[src/rtl/ascii_line_if.sv]
// Byte-stream in / decoded-line out bundle for ascii_line_decoder.
// The master modport drives the received bytes and observes the results.
interface ascii_line_if #(
  parameter int VALUE_W = 14
);
  logic [7:0]         rx_data;
  logic               rx_valid;
  logic [VALUE_W-1:0] value;
  logic               value_valid;
  logic [2:0]         field_idx;
  logic               record_done;
  logic               err;
  logic [1:0]         err_code;
  logic               busy;

  modport master (
    output rx_data, rx_valid,
    input  value, value_valid, field_idx, record_done, err, err_code, busy
  );

  modport slave (
    input  rx_data, rx_valid,
    output value, value_valid, field_idx, record_done, err, err_code, busy
  );
endinterface

[src/rtl/ascii_line_decoder.sv]
// Turns CR-terminated decimal ASCII lines back into binary values and
// groups consecutive lines into fixed-size records.
module ascii_line_decoder #(
  parameter int         MAX_DIGITS        = 4,
  parameter int         VALUE_W           = 14,
  parameter int         FIELDS_PER_RECORD = 2,
  parameter logic [7:0] TERMINATOR        = 8'h0D
) (
  input  logic         clk,
  input  logic         rst,
  ascii_line_if.slave  bus
);

  localparam int                 CNT_W      = $clog2(MAX_DIGITS + 1);
  localparam logic [7:0]         LF         = 8'h0A;
  localparam logic [CNT_W-1:0]   CNT_MAX    = CNT_W'(MAX_DIGITS);
  localparam logic [CNT_W-1:0]   CNT_ONE    = CNT_W'(1);
  localparam logic [2:0]         LAST_FIELD = 3'(FIELDS_PER_RECORD - 1);
  localparam logic [VALUE_W+3:0] TEN        = (VALUE_W + 4)'(10);

  typedef enum logic [1:0] {IDLE, ACCUM, DISCARD} state_t;

  typedef enum logic [1:0] {
    ERR_NON_DIGIT = 2'b01,
    ERR_TOO_LONG  = 2'b10,
    ERR_EMPTY     = 2'b11
  } err_code_t;

  state_t             state;
  logic [VALUE_W-1:0] acc;
  logic [CNT_W-1:0]   cnt;
  logic [2:0]         field_cnt;

  logic [VALUE_W-1:0] value_q;
  logic               value_valid_q;
  logic [2:0]         field_idx_q;
  logic               record_done_q;
  logic               err_q;
  err_code_t          err_code_q;

  logic               is_digit;
  logic               is_term;
  logic               take;
  logic [VALUE_W+3:0] acc_wide;

  always_comb begin
    take     = bus.rx_valid && (bus.rx_data != LF);
    is_digit = (bus.rx_data >= 8'h30) && (bus.rx_data <= 8'h39);
    is_term  = (bus.rx_data == TERMINATOR);
    // Low nibble of an ASCII digit is its value; the wide product cannot overflow.
    acc_wide = {4'd0, acc} * TEN + {{VALUE_W{1'b0}}, bus.rx_data[3:0]};
  end

  // NOTE: every register here is updated with <= so all reads in this block
  // see the pre-edge value, matching the hardware regardless of statement order.
  always_ff @(posedge clk) begin
    if (rst) begin
      state         <= IDLE;
      acc           <= '0;
      cnt           <= '0;
      field_cnt     <= '0;
      value_q       <= '0;
      value_valid_q <= 1'b0;
      field_idx_q   <= '0;
      record_done_q <= 1'b0;
      err_q         <= 1'b0;
      err_code_q    <= err_code_t'(2'b00);
    end else begin
      value_valid_q <= 1'b0;
      record_done_q <= 1'b0;
      err_q         <= 1'b0;

      if (take) begin
        unique case (state)
          IDLE: begin
            if (is_digit) begin
              acc   <= VALUE_W'(bus.rx_data[3:0]);
              cnt   <= CNT_ONE;
              state <= ACCUM;
            end else if (is_term) begin
              err_q      <= 1'b1;
              err_code_q <= ERR_EMPTY;
              field_cnt  <= '0;
            end else begin
              err_q      <= 1'b1;
              err_code_q <= ERR_NON_DIGIT;
              state      <= DISCARD;
            end
          end

          ACCUM: begin
            if (is_digit) begin
              if (cnt == CNT_MAX) begin
                err_q      <= 1'b1;
                err_code_q <= ERR_TOO_LONG;
                state      <= DISCARD;
              end else begin
                acc <= acc_wide[VALUE_W-1:0];
                cnt <= cnt + CNT_ONE;
              end
            end else if (is_term) begin
              value_q       <= acc;
              value_valid_q <= 1'b1;
              field_idx_q   <= field_cnt;
              if (field_cnt == LAST_FIELD) begin
                record_done_q <= 1'b1;
                field_cnt     <= '0;
              end else begin
                field_cnt <= field_cnt + 3'd1;
              end
              state <= IDLE;
            end else begin
              err_q      <= 1'b1;
              err_code_q <= ERR_NON_DIGIT;
              state      <= DISCARD;
            end
          end

          DISCARD: begin
            // A broken line loses record alignment, so restart at field 0.
            if (is_term) begin
              field_cnt <= '0;
              state     <= IDLE;
            end
          end

          default: state <= IDLE;
        endcase
      end
    end
  end

  assign bus.value       = value_q;
  assign bus.value_valid = value_valid_q;
  assign bus.field_idx   = field_idx_q;
  assign bus.record_done = record_done_q;
  assign bus.err         = err_q;
  assign bus.err_code    = err_code_q;
  assign bus.busy        = (state != IDLE);

endmodule
[src/flat_wrapper.sv]
// flat-port wrapper written by rule: the top's interface ports become plain ports
module ascii_line_decoder_flat 
#(
  parameter int         MAX_DIGITS        = 4,
  parameter int         VALUE_W           = 14,
  parameter int         FIELDS_PER_RECORD = 2,
  parameter logic [7:0] TERMINATOR        = 8'h0D
)
  (clk, rst, bus_rx_data, bus_rx_valid, bus_value, bus_value_valid, bus_field_idx, bus_record_done, bus_err, bus_err_code, bus_busy);
  ascii_line_if #(.VALUE_W(VALUE_W)) bus_i ();
  input  logic clk;
  input  logic rst;
  input wire logic [$bits(bus_i.rx_data)-1:0] bus_rx_data;
  input wire logic [$bits(bus_i.rx_valid)-1:0] bus_rx_valid;
  output wire logic [$bits(bus_i.value)-1:0] bus_value;
  output wire logic [$bits(bus_i.value_valid)-1:0] bus_value_valid;
  output wire logic [$bits(bus_i.field_idx)-1:0] bus_field_idx;
  output wire logic [$bits(bus_i.record_done)-1:0] bus_record_done;
  output wire logic [$bits(bus_i.err)-1:0] bus_err;
  output wire logic [$bits(bus_i.err_code)-1:0] bus_err_code;
  output wire logic [$bits(bus_i.busy)-1:0] bus_busy;
  assign bus_i.rx_data = bus_rx_data;
  assign bus_i.rx_valid = bus_rx_valid;
  assign bus_value = bus_i.value;
  assign bus_value_valid = bus_i.value_valid;
  assign bus_field_idx = bus_i.field_idx;
  assign bus_record_done = bus_i.record_done;
  assign bus_err = bus_i.err;
  assign bus_err_code = bus_i.err_code;
  assign bus_busy = bus_i.busy;
  ascii_line_decoder #(.MAX_DIGITS(MAX_DIGITS), .VALUE_W(VALUE_W), .FIELDS_PER_RECORD(FIELDS_PER_RECORD), .TERMINATOR(TERMINATOR)) u_core (.clk(clk), .rst(rst), .bus(bus_i));
endmodule
[config.mk]
export PLATFORM = ihp-sg13g2
export DESIGN_NAME = ascii_line_decoder_flat
export DESIGN_NICKNAME = d
export VERILOG_FILES = /design/src/rtl/ascii_line_if.sv /design/src/rtl/ascii_line_decoder.sv /design/src/flat_wrapper.sv
export SDC_FILE = /design/constraint.sdc
export NUM_CORES = 1
export LEC_CHECK = 0
export ABC_AREA = 1
export BUFFER_PORTS_ARGS = -buffer_cell sg13g2_buf_4
export CORE_ASPECT_RATIO = 1.25
export CORE_MARGIN = 22
export CORE_UTILIZATION = 59
export CTS_CLUSTER_SIZE = 6
export DETAILED_ROUTE_END_ITERATION = 6
export GPL_ROUTABILITY_DRIVEN = 0
export HOLD_SLACK_MARGIN = 0.06
export MAX_ROUTING_LAYER = Metal4
export PLACE_DENSITY = 0.79
export SKIP_CTS_REPAIR_TIMING = 1
export SLEW_MARGIN = 20
export SYNTH_ARGS = -nofsm -noshare
export SYNTH_HDL_FRONTEND = slang
export SYNTH_SLANG_ARGS = --single-unit
[constraint.sdc]
create_clock -name clk -period 1.9 [get_ports clk]
set_input_delay 0.095 -clock clk [delete_from_list [all_inputs] [get_ports clk]]
set_output_delay 0.095 -clock clk [all_outputs]
set_load 0.005 [all_outputs]
==> results of run 1 <==
==> metal layers <==
layer	wire length, um	vias up	track usage, %
Metal1	-	1339	-
Metal2	5280	1101	19.3
Metal3	3340	42	9.55
Metal4	226	0	0.0257
Metal5	0	-	-
==> power groups by stage <==
stage	combinational, mW	sequential, mW	clock [mW]
final	0.0785	1.26	0.395
after global routing	0.0872	1.26	0.437
after CTS	0.0741	1.26	0.406
after detailed placement	0.0739	1.28	0
after global placement	0.0722	1.28	0
after floorplan	0.0413	1.28	0
==> state kept, by name (all words and copies together) (netlist names) <==
signal	flops
u_core.bus.err	1
u_core.field_cnt	3
u_core.acc	14
u_core.cnt	3
u_core.bus.record_done	1
u_core.state	2
u_core.bus.err_code	2
u_core.bus.value_valid	1
u_core.bus.field_idx	3
u_core.bus.value	14
==> per-stage QoR <==
| step | hold WS, ns | power (mW) | area (um2) | cells |
|---|---|---|---|---|
| 2_1_floorplan | 0.209 | 1.32 | 5180 | 400 |
| 3_3_place_gp | 0.259 | 1.35 | 5700 | 441 |
| 3_5_place_dp | 0.264 | 1.35 | 5700 | 441 |
| 4_1_cts | 0.0198 | 1.74 | 5860 | 454 |
| 5_1_grt | 0.0622 | 1.79 | 5890 | 456 |
| 6_report | 0.0817 | 1.74 | 5890 | 456 |
==> tightest hold or removal path: stages <==
cell     delay [ns]
buf_4          0.06
o21ai_1        0.08
a21oi_1        0.03
==> final timing paths <==
path,start,end,slack (ns),cells after the start
worst max-delay path,u_core.acc[2]$_SDFFE_PP0P_,u_core.acc[13]$_SDFFE_PP0P_,0.17,16
worst min-delay path,bus_rx_data[0],u_core.acc[0]$_SDFFE_PP0P_,0.08,3
worst min register to register,u_core.acc[13]$_SDFFE_PP0P_,u_core.bus.value[13]$_SDFFE_PP0P_,0.30,2
worst max register to register,u_core.acc[2]$_SDFFE_PP0P_,u_core.acc[13]$_SDFFE_PP0P_,0.17,16
==> cell usage in the layout, fill, tap and decap left out, drive strengths merged <==
master	n
nand2	72
buf	59
inv	48
a21oi	48
dfrbpq	44
tiehi	44
nor2	33
o21ai	32
nand3	15
xnor2	14
xor2	11
nor2b	9
nor3	6
nand2b	5
and3	3
nor4	3
a22oi	3
and2	2
dlygate4sd3	2
or2	1
a221oi	1
nand3b	1
==> cell type report <==
class	instances	share of cell area (%)
Clock inverter	4	0.370
Multi-Input combinational cell	259	40.4
Sequential cell	44	36.6
Clock buffer	9	2.22
Tie cell	44	5.42
Inverter	44	4.13
Timing Repair Buffer	52	10.8
==> cell families (layout without fill, tap and decap cells) <==
kind of cell / Yosys count / count (layout) / synth area share, %
compound gates: 84 / 84 / 16.1
xor+xnor: 25 / 25 / 7.45
buf+inv: 53 / 109 / 6.67
flops: 44 / 44 / 44.3
other cells: 1 / 44 / 0.149
simple gates: 150 / 150 / 25.3
==> qor.yml, run 1 <==
pwr:
  leakage_nw: 158
  p_per_area_nw_per_um2: 295
  combPwrFrac_pct: 4.5
  pwr-share-seq_pct: 72.7
  clockPowerShare_pct: 22.7
  p_int_mw: 1.47
  p_switching_mw: 0.265
  p_sw_share_pct: 15.2
  peakVddDrop_mv: 2.96
logic_synthesis:
  synth_cell_type_count: 27
  netlist.area_leader.share_pct: 44.3
  ys_seq_elements: 44
  synthCells: 357
  yosysTopAreaCell: "dfrbpq_1"
  ys_seq_area_share_pct: 44.3
  synth_commonest_cells: "nand2_1 (67), a21oi_1 (46), dfrbpq_1 (44)"
  synth_area_um2: 4870
  synth.most_common_cell: "nand2_1"
  yosys-top-cells-area: "dfrbpq_1 (44%), nand2_1 (10%), a21oi_1 (8.6%)"
  yosys_warnings: 1
  avgSynthCellArea_um2: 13.6
  synth_flop_cell: "dfrbpq_1"
routing:
  wire_per_inst_um: 19.4
  wl_mm: 8.85
  initialDrtViolationCount: 131
  firstDrtPassIters: 4
  vias: 2482
  ant_nets: 0
  vias_per_cell: 5.44
  drc_errors: 0
worst_setup_path:
  path_cells: "xor2_1, nand3_1, nand3_1, nand2_1, nand2_1, xor2_1, nand2_2, nor2_2, inv_2, nor2_2, nand2_2, inv_2, nand2_2, nand2_1, nand3_1, a21oi_1"
  endpoint_kind: "flop"
  crit_fanout: 6
  slowest_stage: "dfrbpq_1"
  path_delay_family: "simple AND/OR/NAND/NOR gates"
  path_buf_inv: 2
  max_stage_delay_ns: 0.25
  cp-start-kind: "flop"
  arrival_ns: 1.83
  worstPathRequired_ns: 2.00
  crit_type: "reg -> reg"
sta:
  clock_skew_ns: 0.00570
  final.min_clock_period_ns: 1.73
  slew_violations: 0
  fin_ws_ns: 0.166
  relSlewSlack_pct: 91.3
  setup-tns-final_ns: 0
  rsz0062_at_grt: "false"
  finalCritPeriodShare_pct: 91.3
  finalHoldViolCount: 0
  setup_viol: 0
  worst_pin_slew_ns: 0.218
  fanout_violations: 0
  fmax_mhz: 577
placement:
  hpwlAfterDp_mm: 7.16
  dpl_worst_slack_ns: 0.191
  port_buffers: 33
cells_and_area:
  synthToLayoutAreaGrowth_pct: 20.9
  multi_input_area_um2: 2380
  nNetsFinal: 465
  seq_area_um2: 2160
  n_antenna_cell: 0
  drive_gt1_share_pct: 12.9
  n_fill_cell: 381
  utilization_pct: 73.9
cts:
  cts.path.max_buffers: 2
  cts_tree: "built"
  numCtsBuffers: 9
  cts_root_buffer: "buf_4"
  clock-sinks: 44
  htree_levels: 3
  clk_latency_ns: 0.23
  path_clk_slew_ns: 0.04
job:
  cap_violations: 0
die:
  core.rowCount: 26
  fp.dieH_um: 146
  num_tap_cells: 0
  core_um2: 7970
  die_x_um: 125
  initial_core_util_pct: 61.1
  die-area_um2: 18200
  ios: 34
global_routing:
  antenna_found_initial: 0
  grt_max_degree: 9
  track_usage_pct: 9.63
  grt_pass1_wl_mm: 14.5
  grt_overflow_total: 0
  grt_pass1_vias: 2467
status:
  status: "finished clean"
worst_hold_path:
  hp-class: "in -> reg"
Power figures use the tool's default switching activity.
==> run 2: changes to the inputs <==
Settings changed: GPL_TIMING_DRIVEN set to 0.
==> run 2 against run 1 <==
  * Clock power up 1%
  * Critical path depth down 1
  * First-iteration DRC count rose by 17%
  * Sequential power hardly changed
  * Critical endpoint unchanged
  * Register-to-register slack worse by 0.04 ns
  * Global-route usage is 0.95 points higher
  * Sequential cell count unchanged
  * Clock skew about the same
  * Cell count grew 0.66%
  * Combinational power is 2.5% higher
  * Via count up 1.1%
==> qor.yml, run 2 (synthesis gave the netlist of run 1 again) <==
status:
  status: "finished clean"  # unchanged
placement:
  port_buffers: 33  # unchanged
  dpl_worst_slack_ns: 0.111  # was 0.191 ns
  hpwlAfterDp_mm: 7.74  # was 7.16 mm
routing:
  wire_per_inst_um: 21.2  # was 19.4 um
  drc_errors: 0  # unchanged
  metal4_length_um: 325  # was 226 um
  initialDrtViolationCount: 153  # was 131
  wl_mm: 9.71  # was 8.85 mm
  route.metal3.wl_mm: 3.80  # was 3.34 mm
  vias_per_cell: 5.47  # was 5.44
  ant_nets: 0  # unchanged
  wl_metal2_mm: 5.58  # was 5.28 mm
  vias: 2509  # was 2482
  firstDrtPassIters: 4  # unchanged
global_routing:
  grt_max_degree: 9  # unchanged
  grt_pass1_vias: 2481  # was 2467
  track_usage_pct: 10.6  # was 9.63%
  grt_overflow_total: 0  # unchanged
  grt_pass1_wl_mm: 15.6  # was 14.5 mm
  antenna_found_initial: 0  # unchanged
sta:
  relSlewSlack_pct: 90.7  # was 91.3%
  setup-tns-final_ns: 0  # unchanged
  finalCritPeriodShare_pct: 93.5  # was 91.3%
  final.min_clock_period_ns: 1.78  # was 1.73 ns
  clock_skew_ns: 0.00545  # was 0.00570 ns
  rsz0062_at_grt: "true"  # was false
  slew_violations: 0  # unchanged
  fin_ws_ns: 0.124  # was 0.166 ns
  worst_pin_slew_ns: 0.233  # was 0.218 ns
  holdWs_ns: 0.0762  # was 0.0817 ns
  finalHoldViolCount: 0  # unchanged
  fmax_mhz: 563  # was 577 MHz
  fanout_violations: 0  # unchanged
  setup_viol: 0  # unchanged
cts:
  clk_latency_ns: 0.24  # was 0.23 ns
  cts_root_buffer: "buf_4"  # unchanged
  cts_tree: "built"  # unchanged
  clock-sinks: 44  # unchanged
  numCtsBuffers: 9  # unchanged
  cts.path.max_buffers: 2  # unchanged
  htree_levels: 3  # unchanged
  path_clk_slew_ns: 0.05  # was 0.04 ns
worst_setup_path:
  r2r-start: "u_core.acc[2]$_SDFFE_PP0P_"  # unchanged
  arrival_ns: 1.89  # was 1.83 ns
  worstPathRequired_ns: 2.01  # was 2.00 ns
  crit_fanout: 6  # unchanged
  r2r_end: "u_core.acc[13]$_SDFFE_PP0P_"  # unchanged
  worstRegToRegCells: 15  # was 16
  crit_type: "reg -> reg"  # unchanged
  r2r_setup_slack_ns: 0.12  # was 0.17 ns
  endpoint_kind: "flop"  # unchanged
  cp-start-kind: "flop"  # unchanged
cells_and_area:
  synthToLayoutAreaGrowth_pct: 21.7  # was 20.9%
  mostFrequentLayoutCell: "nand2_1"  # unchanged
  n_fill_cell: 399  # was 381
  final_cell_mix: "nand2_1 (67), inv_1 (46), a21oi_1 (46), tiehi (44)"  # was nand2_1 (67), inv_1 (46), a21oi_1 (46), dfrbpq_1 (44), tiehi (44)
  nNetsFinal: 468  # was 465
  n_antenna_cell: 0  # unchanged
  drive_gt1_share_pct: 13.5  # was 12.9%
  utilization_pct: 74.3  # was 73.9%
die:
  initial_core_util_pct: 61.1  # unchanged
  num_tap_cells: 0  # unchanged
  die-area_um2: 18200  # unchanged
  ios: 34  # unchanged
  core_um2: 7970  # unchanged
  core.rowCount: 26  # unchanged
  die_x_um: 125  # unchanged
  fp.dieH_um: 146  # unchanged
worst_hold_path:
  whs_endpoint: "u_core.acc[0]$_SDFFE_PP0P_"  # unchanged
  hp-class: "in -> reg"  # unchanged
  min_from: "bus_rx_data[0]"  # unchanged
  holdPathStages: 3  # unchanged
pwr:
  leakage_nw: 154  # was 158 nW
  p_per_area_nw_per_um2: 295  # about the same
  peakVddDrop_mv: 3.01  # was 2.96 mV
job:
  cap_violations: 0  # unchanged
-- run 2: changes by cell type in the layout (fill, tap and decap cells not counted), sizes merged --
cell,before,now
buf,59,63
dlygate4sd3,2,1
-- run 2: power breakdown --
group	internal, mW	switching, mW	total, mW
sequential	1.26	0.00482	1.26
combinational	0.0326	0.0478	0.0805
clock	0.181	0.219	0.400
total	1.47	0.272	1.74
-- run 2: worst max path at each step --
stage	from	endpoint	slack, ns	depth (start not counted)
2_1_floorplan	u_core.acc[3]$_SDFFE_PP0P_	u_core.acc[13]$_SDFFE_PP0P_	0.38	17
3_3_place_gp	u_core.state[0]$_SDFFE_PP0P_	u_core.bus.value[0]$_SDFFE_PP0P_	0.22	7
3_5_place_dp	u_core.state[0]$_SDFFE_PP0P_	u_core.bus.value[0]$_SDFFE_PP0P_	0.11	8
4_1_cts	u_core.state[0]$_SDFFE_PP0P_	u_core.bus.value[0]$_SDFFE_PP0P_	0.09	8
5_1_grt	u_core.acc[2]$_SDFFE_PP0P_	u_core.acc[13]$_SDFFE_PP0P_	-0.05	16
6_report	u_core.acc[2]$_SDFFE_PP0P_	u_core.acc[13]$_SDFFE_PP0P_	0.12	15
-- run 2: worst max-delay path, stage by stage (launching register included) --
cell and delay (ns):
dfrbpq_1 0.27, xor2_1 0.21, nand3_1 0.14, nand3_1 0.11, buf_1 0.09, nand3_1 0.06
nand2_1 0.07, nand3_1 0.08, nand2_1 0.07, xor2_1 0.16, nand2_2 0.11, inv_2 0.05
nand2_2 0.05, nand2_1 0.04, nand3_1 0.09, a21oi_1 0.08
-- run 2: layer usage --
layer / up-vias / track usage [%] / share of wire [%]
Metal5: - / - / 0
Metal4: 0 / 0 / 3.3
Metal3: 64 / 10.2 / 39
Metal2: 1094 / 21.6 / 57
Metal1: 1351 / - / -
-- run 2: through the flow --
step                      cell area [um2]  instances  total power, mW
after floorplan                      5180        400             1.32
after global placement               5660        433             1.35
after detailed placement             5730        443             1.36
after CTS                            5880        456             1.75
after global routing                 5920        459             1.79
final                                5920        459             1.74
-- run 2: cell type report --
class	instances	area [um2]	area share (%)
Sequential cell	44	2160	36.5
Multi-Input combinational cell	259	2380	40.3
Inverter	44	243	4.11
Clock buffer	9	131	2.21
Timing Repair Buffer	46	582	9.83
Buffer	9	81.6	1.38
Clock inverter	4	21.8	0.368
Tie cell	44	319	5.39
==> run 3: changes to the inputs <==
Settings changed: ABC_AREA 1 to unset, CORE_UTILIZATION 59 to 60, SLEW_MARGIN 20 to unset.
==> run 3 against run 2 <==
  * The flow now finishes with violations (negative setup slack)
  * Sequential power about the same
  * Setup slack got worse by 0.13 ns
  * Core utilization increased by 3.4 points
==> qor.yml, run 3 <==
cells_and_area:
  utilization_pct: 77.7  # was 74.3%
  mostFrequentLayoutCell: "nand2_1"  # unchanged
  nNetsFinal: 553  # was 468
  instances_no_fill: 544  # was 459
  n_antenna_cell: 0  # unchanged
  n_fill_cell: 429  # was 399
  final_cell_mix: "nand2_1 (62), buf_4 (53), buf_1 (48), nor2_1 (46), tiehi (44)"  # was nand2_1 (67), inv_1 (46), a21oi_1 (46), tiehi (44)
  synthToLayoutAreaGrowth_pct: 26.3  # was 21.7%
  drive_gt1_share_pct: 14.9  # was 13.5%
pwr:
  peakVddDrop_mv: 2.75  # was 3.01 mV
  total_power_mw: 1.74  # about the same
  leakage_nw: 167  # was 154 nW
  p_per_area_nw_per_um2: 247  # was 295 nW/um2
status:
  status: "finished with violations"  # was finished clean
  violations: "negative setup slack"
routing:
  wire_per_inst_um: 23.0  # was 21.2 um
  firstDrtPassIters: 4  # unchanged
  wl_metal2_mm: 6.70  # was 5.58 mm
  ant_nets: 0  # unchanged
  wl_mm: 12.5  # was 9.71 mm
  metal4_length_um: 760  # was 325 um
  drc_errors: 0  # unchanged
  top_layer: "Metal4"  # unchanged
  initialDrtViolationCount: 268  # was 153
  route.metal3.wl_mm: 5.04  # was 3.80 mm
  vias_per_cell: 6.13  # was 5.47
  vias: 3336  # was 2509
worst_setup_path:
  slowest_stage: "or4_1"  # was dfrbpq_1
  path_delay_family: "simple AND/OR/NAND/NOR gates"  # unchanged
  crit_type: "reg -> reg"  # unchanged
  arrival_ns: 2.02  # was 1.89 ns
  max_stage_delay_ns: 0.23  # was 0.27 ns
  cp-start-kind: "flop"  # unchanged
  endpoint_kind: "flop"  # unchanged
  path_buf_inv: 5  # was 2
  crit_fanout: 8  # was 6
  path_cells: "buf_8, buf_4, buf_8, buf_4, nor2_1, a21o_1, a22oi_1, xnor2_1, nand4_1, buf_2, nor3_2, nand4_1, or4_1, nand3_1"  # was xor2_1, nand3_1, nand3_1, buf_1, nand3_1, nand2_1, nand3_1, nand2_1, xor2_1, nand2_2, inv_2, nand2_2, nand2_1, nand3_1, a21oi_1
  worstPathRequired_ns: 2.01  # about the same
sta:
  finalCritPeriodShare_pct: 100  # was 93.5%
  fmax_mhz: 524  # was 563 MHz
  final.min_clock_period_ns: 1.91  # was 1.78 ns
  fanout_violations: 0  # unchanged
  slew_violations: 0  # unchanged
  relSlewSlack_pct: 88.7  # was 90.7%
  fin_ws_ns: -0.00874  # was 0.124 ns
  setup_viol: 1  # was 0
  finalHoldViolCount: 0  # unchanged
  worst_pin_slew_ns: 0.283  # was 0.233 ns
  setup-tns-final_ns: -0.00874  # was 0 ns
  rsz0062_at_grt: "true"  # unchanged
  clock_skew_ns: 0.0104  # was 0.00545 ns
logic_synthesis:
  yosys.area_share.simple_pct: 30.0  # was 25.3%
  synth_area_um2: 5590  # was 4870 um2
  synth_commonest_cells: "nand2_1 (62), nor2_1 (47), dfrbpq_1 (44)"  # was nand2_1 (67), a21oi_1 (46), dfrbpq_1 (44)
  synth_compound_area_share_pct: 16.0  # was 16.1%
  synth_flop_cell: "dfrbpq_1"  # unchanged
  avgSynthCellArea_um2: 13.8  # was 13.6 um2
  synth_cell_type_count: 31  # was 27
  synth_comb_area_leader: "simple AND/OR/NAND/NOR gates"  # unchanged
  synth.most_common_cell: "nand2_1"  # unchanged
  yosys_warnings: 1  # unchanged
  yosys-top-cells-area: "dfrbpq_1 (39%), nand2_1 (8.0%), xnor2_1 (6.2%)"  # was dfrbpq_1 (44%), nand2_1 (10%), a21oi_1 (8.6%)
  synth_xor_area_share_pct: 8.57  # was 7.45%
  yosysTopAreaCell: "dfrbpq_1"  # unchanged
  ys_seq_elements: 44  # unchanged
  synthMuxAreaShare_pct: 0  # unchanged
  netlist.area_leader.share_pct: 38.5  # was 44.3%
  synthCells: 405  # was 357
  ys_seq_area_share_pct: 38.5  # was 44.3%
placement:
  port_buffers: 32  # was 33
  hpwlAfterDp_mm: 9.63  # was 7.74 mm
  dp_cells: 511  # was 443
die:
  core.rowCount: 28  # was 26
  core_um2: 9090  # was 7970 um2
  num_tap_cells: 0  # unchanged
  die_x_um: 130  # was 125 um
  initial_core_util_pct: 61.5  # was 61.1%
  die-area_um2: 19800  # was 18200 um2
  fp.dieH_um: 152  # was 146 um
  ios: 34  # unchanged
global_routing:
  antenna_found_initial: 0  # unchanged
  grt_pass1_vias: 3057  # was 2481
  track_usage_pct: 11.7  # was 10.6%
  grt_max_degree: 9  # unchanged
  grt_pass1_wl_mm: 19.3  # was 15.6 mm
  grt_overflow_total: 0  # unchanged
job:
  cap_violations: 0  # unchanged
cts:
  cts_root_buffer: "buf_4"  # unchanged
  numCtsBuffers: 9  # unchanged
  clk_latency_ns: 0.23  # was 0.24 ns
  path_clk_slew_ns: 0.05  # about the same
  cts_tree: "built"  # unchanged
  cts.path.max_buffers: 2  # unchanged
  htree_levels: 3  # unchanged
  clock-sinks: 44  # unchanged
worst_hold_path:
  hp-class: "in -> reg"  # unchanged
## run 3: metal layers
metal | GRT usage [%] | vias up
Metal5 | - | -
Metal4 | 0.163 | 0
Metal3 | 11.6 | 143
Metal2 | 23.4 | 1533
Metal1 | - | 1660
## run 3: metrics by stage
step           cell area (um2)  setup slack [ns]  hold WS (ns)
3_3_place_gp              6370            0.0119         0.279
5_1_grt                   7060           -0.0730         0.183
6_report                  7060          -0.00874         0.178
4_1_cts                   6750            -0.403        0.0337
2_1_floorplan             5900             0.219         0.201
3_5_place_dp              6590            -0.378         0.278
## run 3: worst register-to-register path, delay by kind of cell, from the launching register on
kind                   cells  stage delay (ns)
AO/OA/AOI/OAI              2             0.21
XOR/XNOR                   1             0.18
buffers and inverters      5             0.50
flip-flops                 1             0.20
AND/OR/NAND/NOR            6             0.70
## run 3: report_power, final
part           internal (mW)  total, mW  switching, mW
clock network          0.181      0.408          0.227
registers               1.26       1.26        0.00208
logic                 0.0325     0.0792         0.0466
total                   1.47       1.74          0.276
## run 3: cell type report
cell class	instances	area (um2)	area share (%)
sequential	44	2160	30.6
inverter	13	72.6	1.03
multi-input combinational	319	3080	43.7
buffer	28	305	4.32
tie	44	319	4.52
clock inverter	4	21.8	0.308
clock buffer	9	131	1.85
timing repair buffer	83	971	13.7
## run 3: logic make-up (layout without fill, tap and decap cells)
logic type      Yosys count  in the layout
other cells               1             44
buf+inv                  41            137
compound gates           90             90
simple gates            196            196
flops                    44             44
xor+xnor                 33             33
## run 3: final timing paths
kind                                    startpoint                                to  slack [ns]  cells past startpoint
setup / recovery        u_core.acc[2]$_SDFFE_PP0P_       u_core.acc[13]$_SDFFE_PP0P_      -0.009                     14
hold / removal                      bus_rx_data[2]        u_core.acc[2]$_SDFFE_PP0P_        0.18                      5
setup reg to reg        u_core.acc[2]$_SDFFE_PP0P_       u_core.acc[13]$_SDFFE_PP0P_      -0.009                     14
hold reg to reg   u_core.bus.value[1]$_SDFFE_PP0P_  u_core.bus.value[1]$_SDFFE_PP0P_        0.30                      2
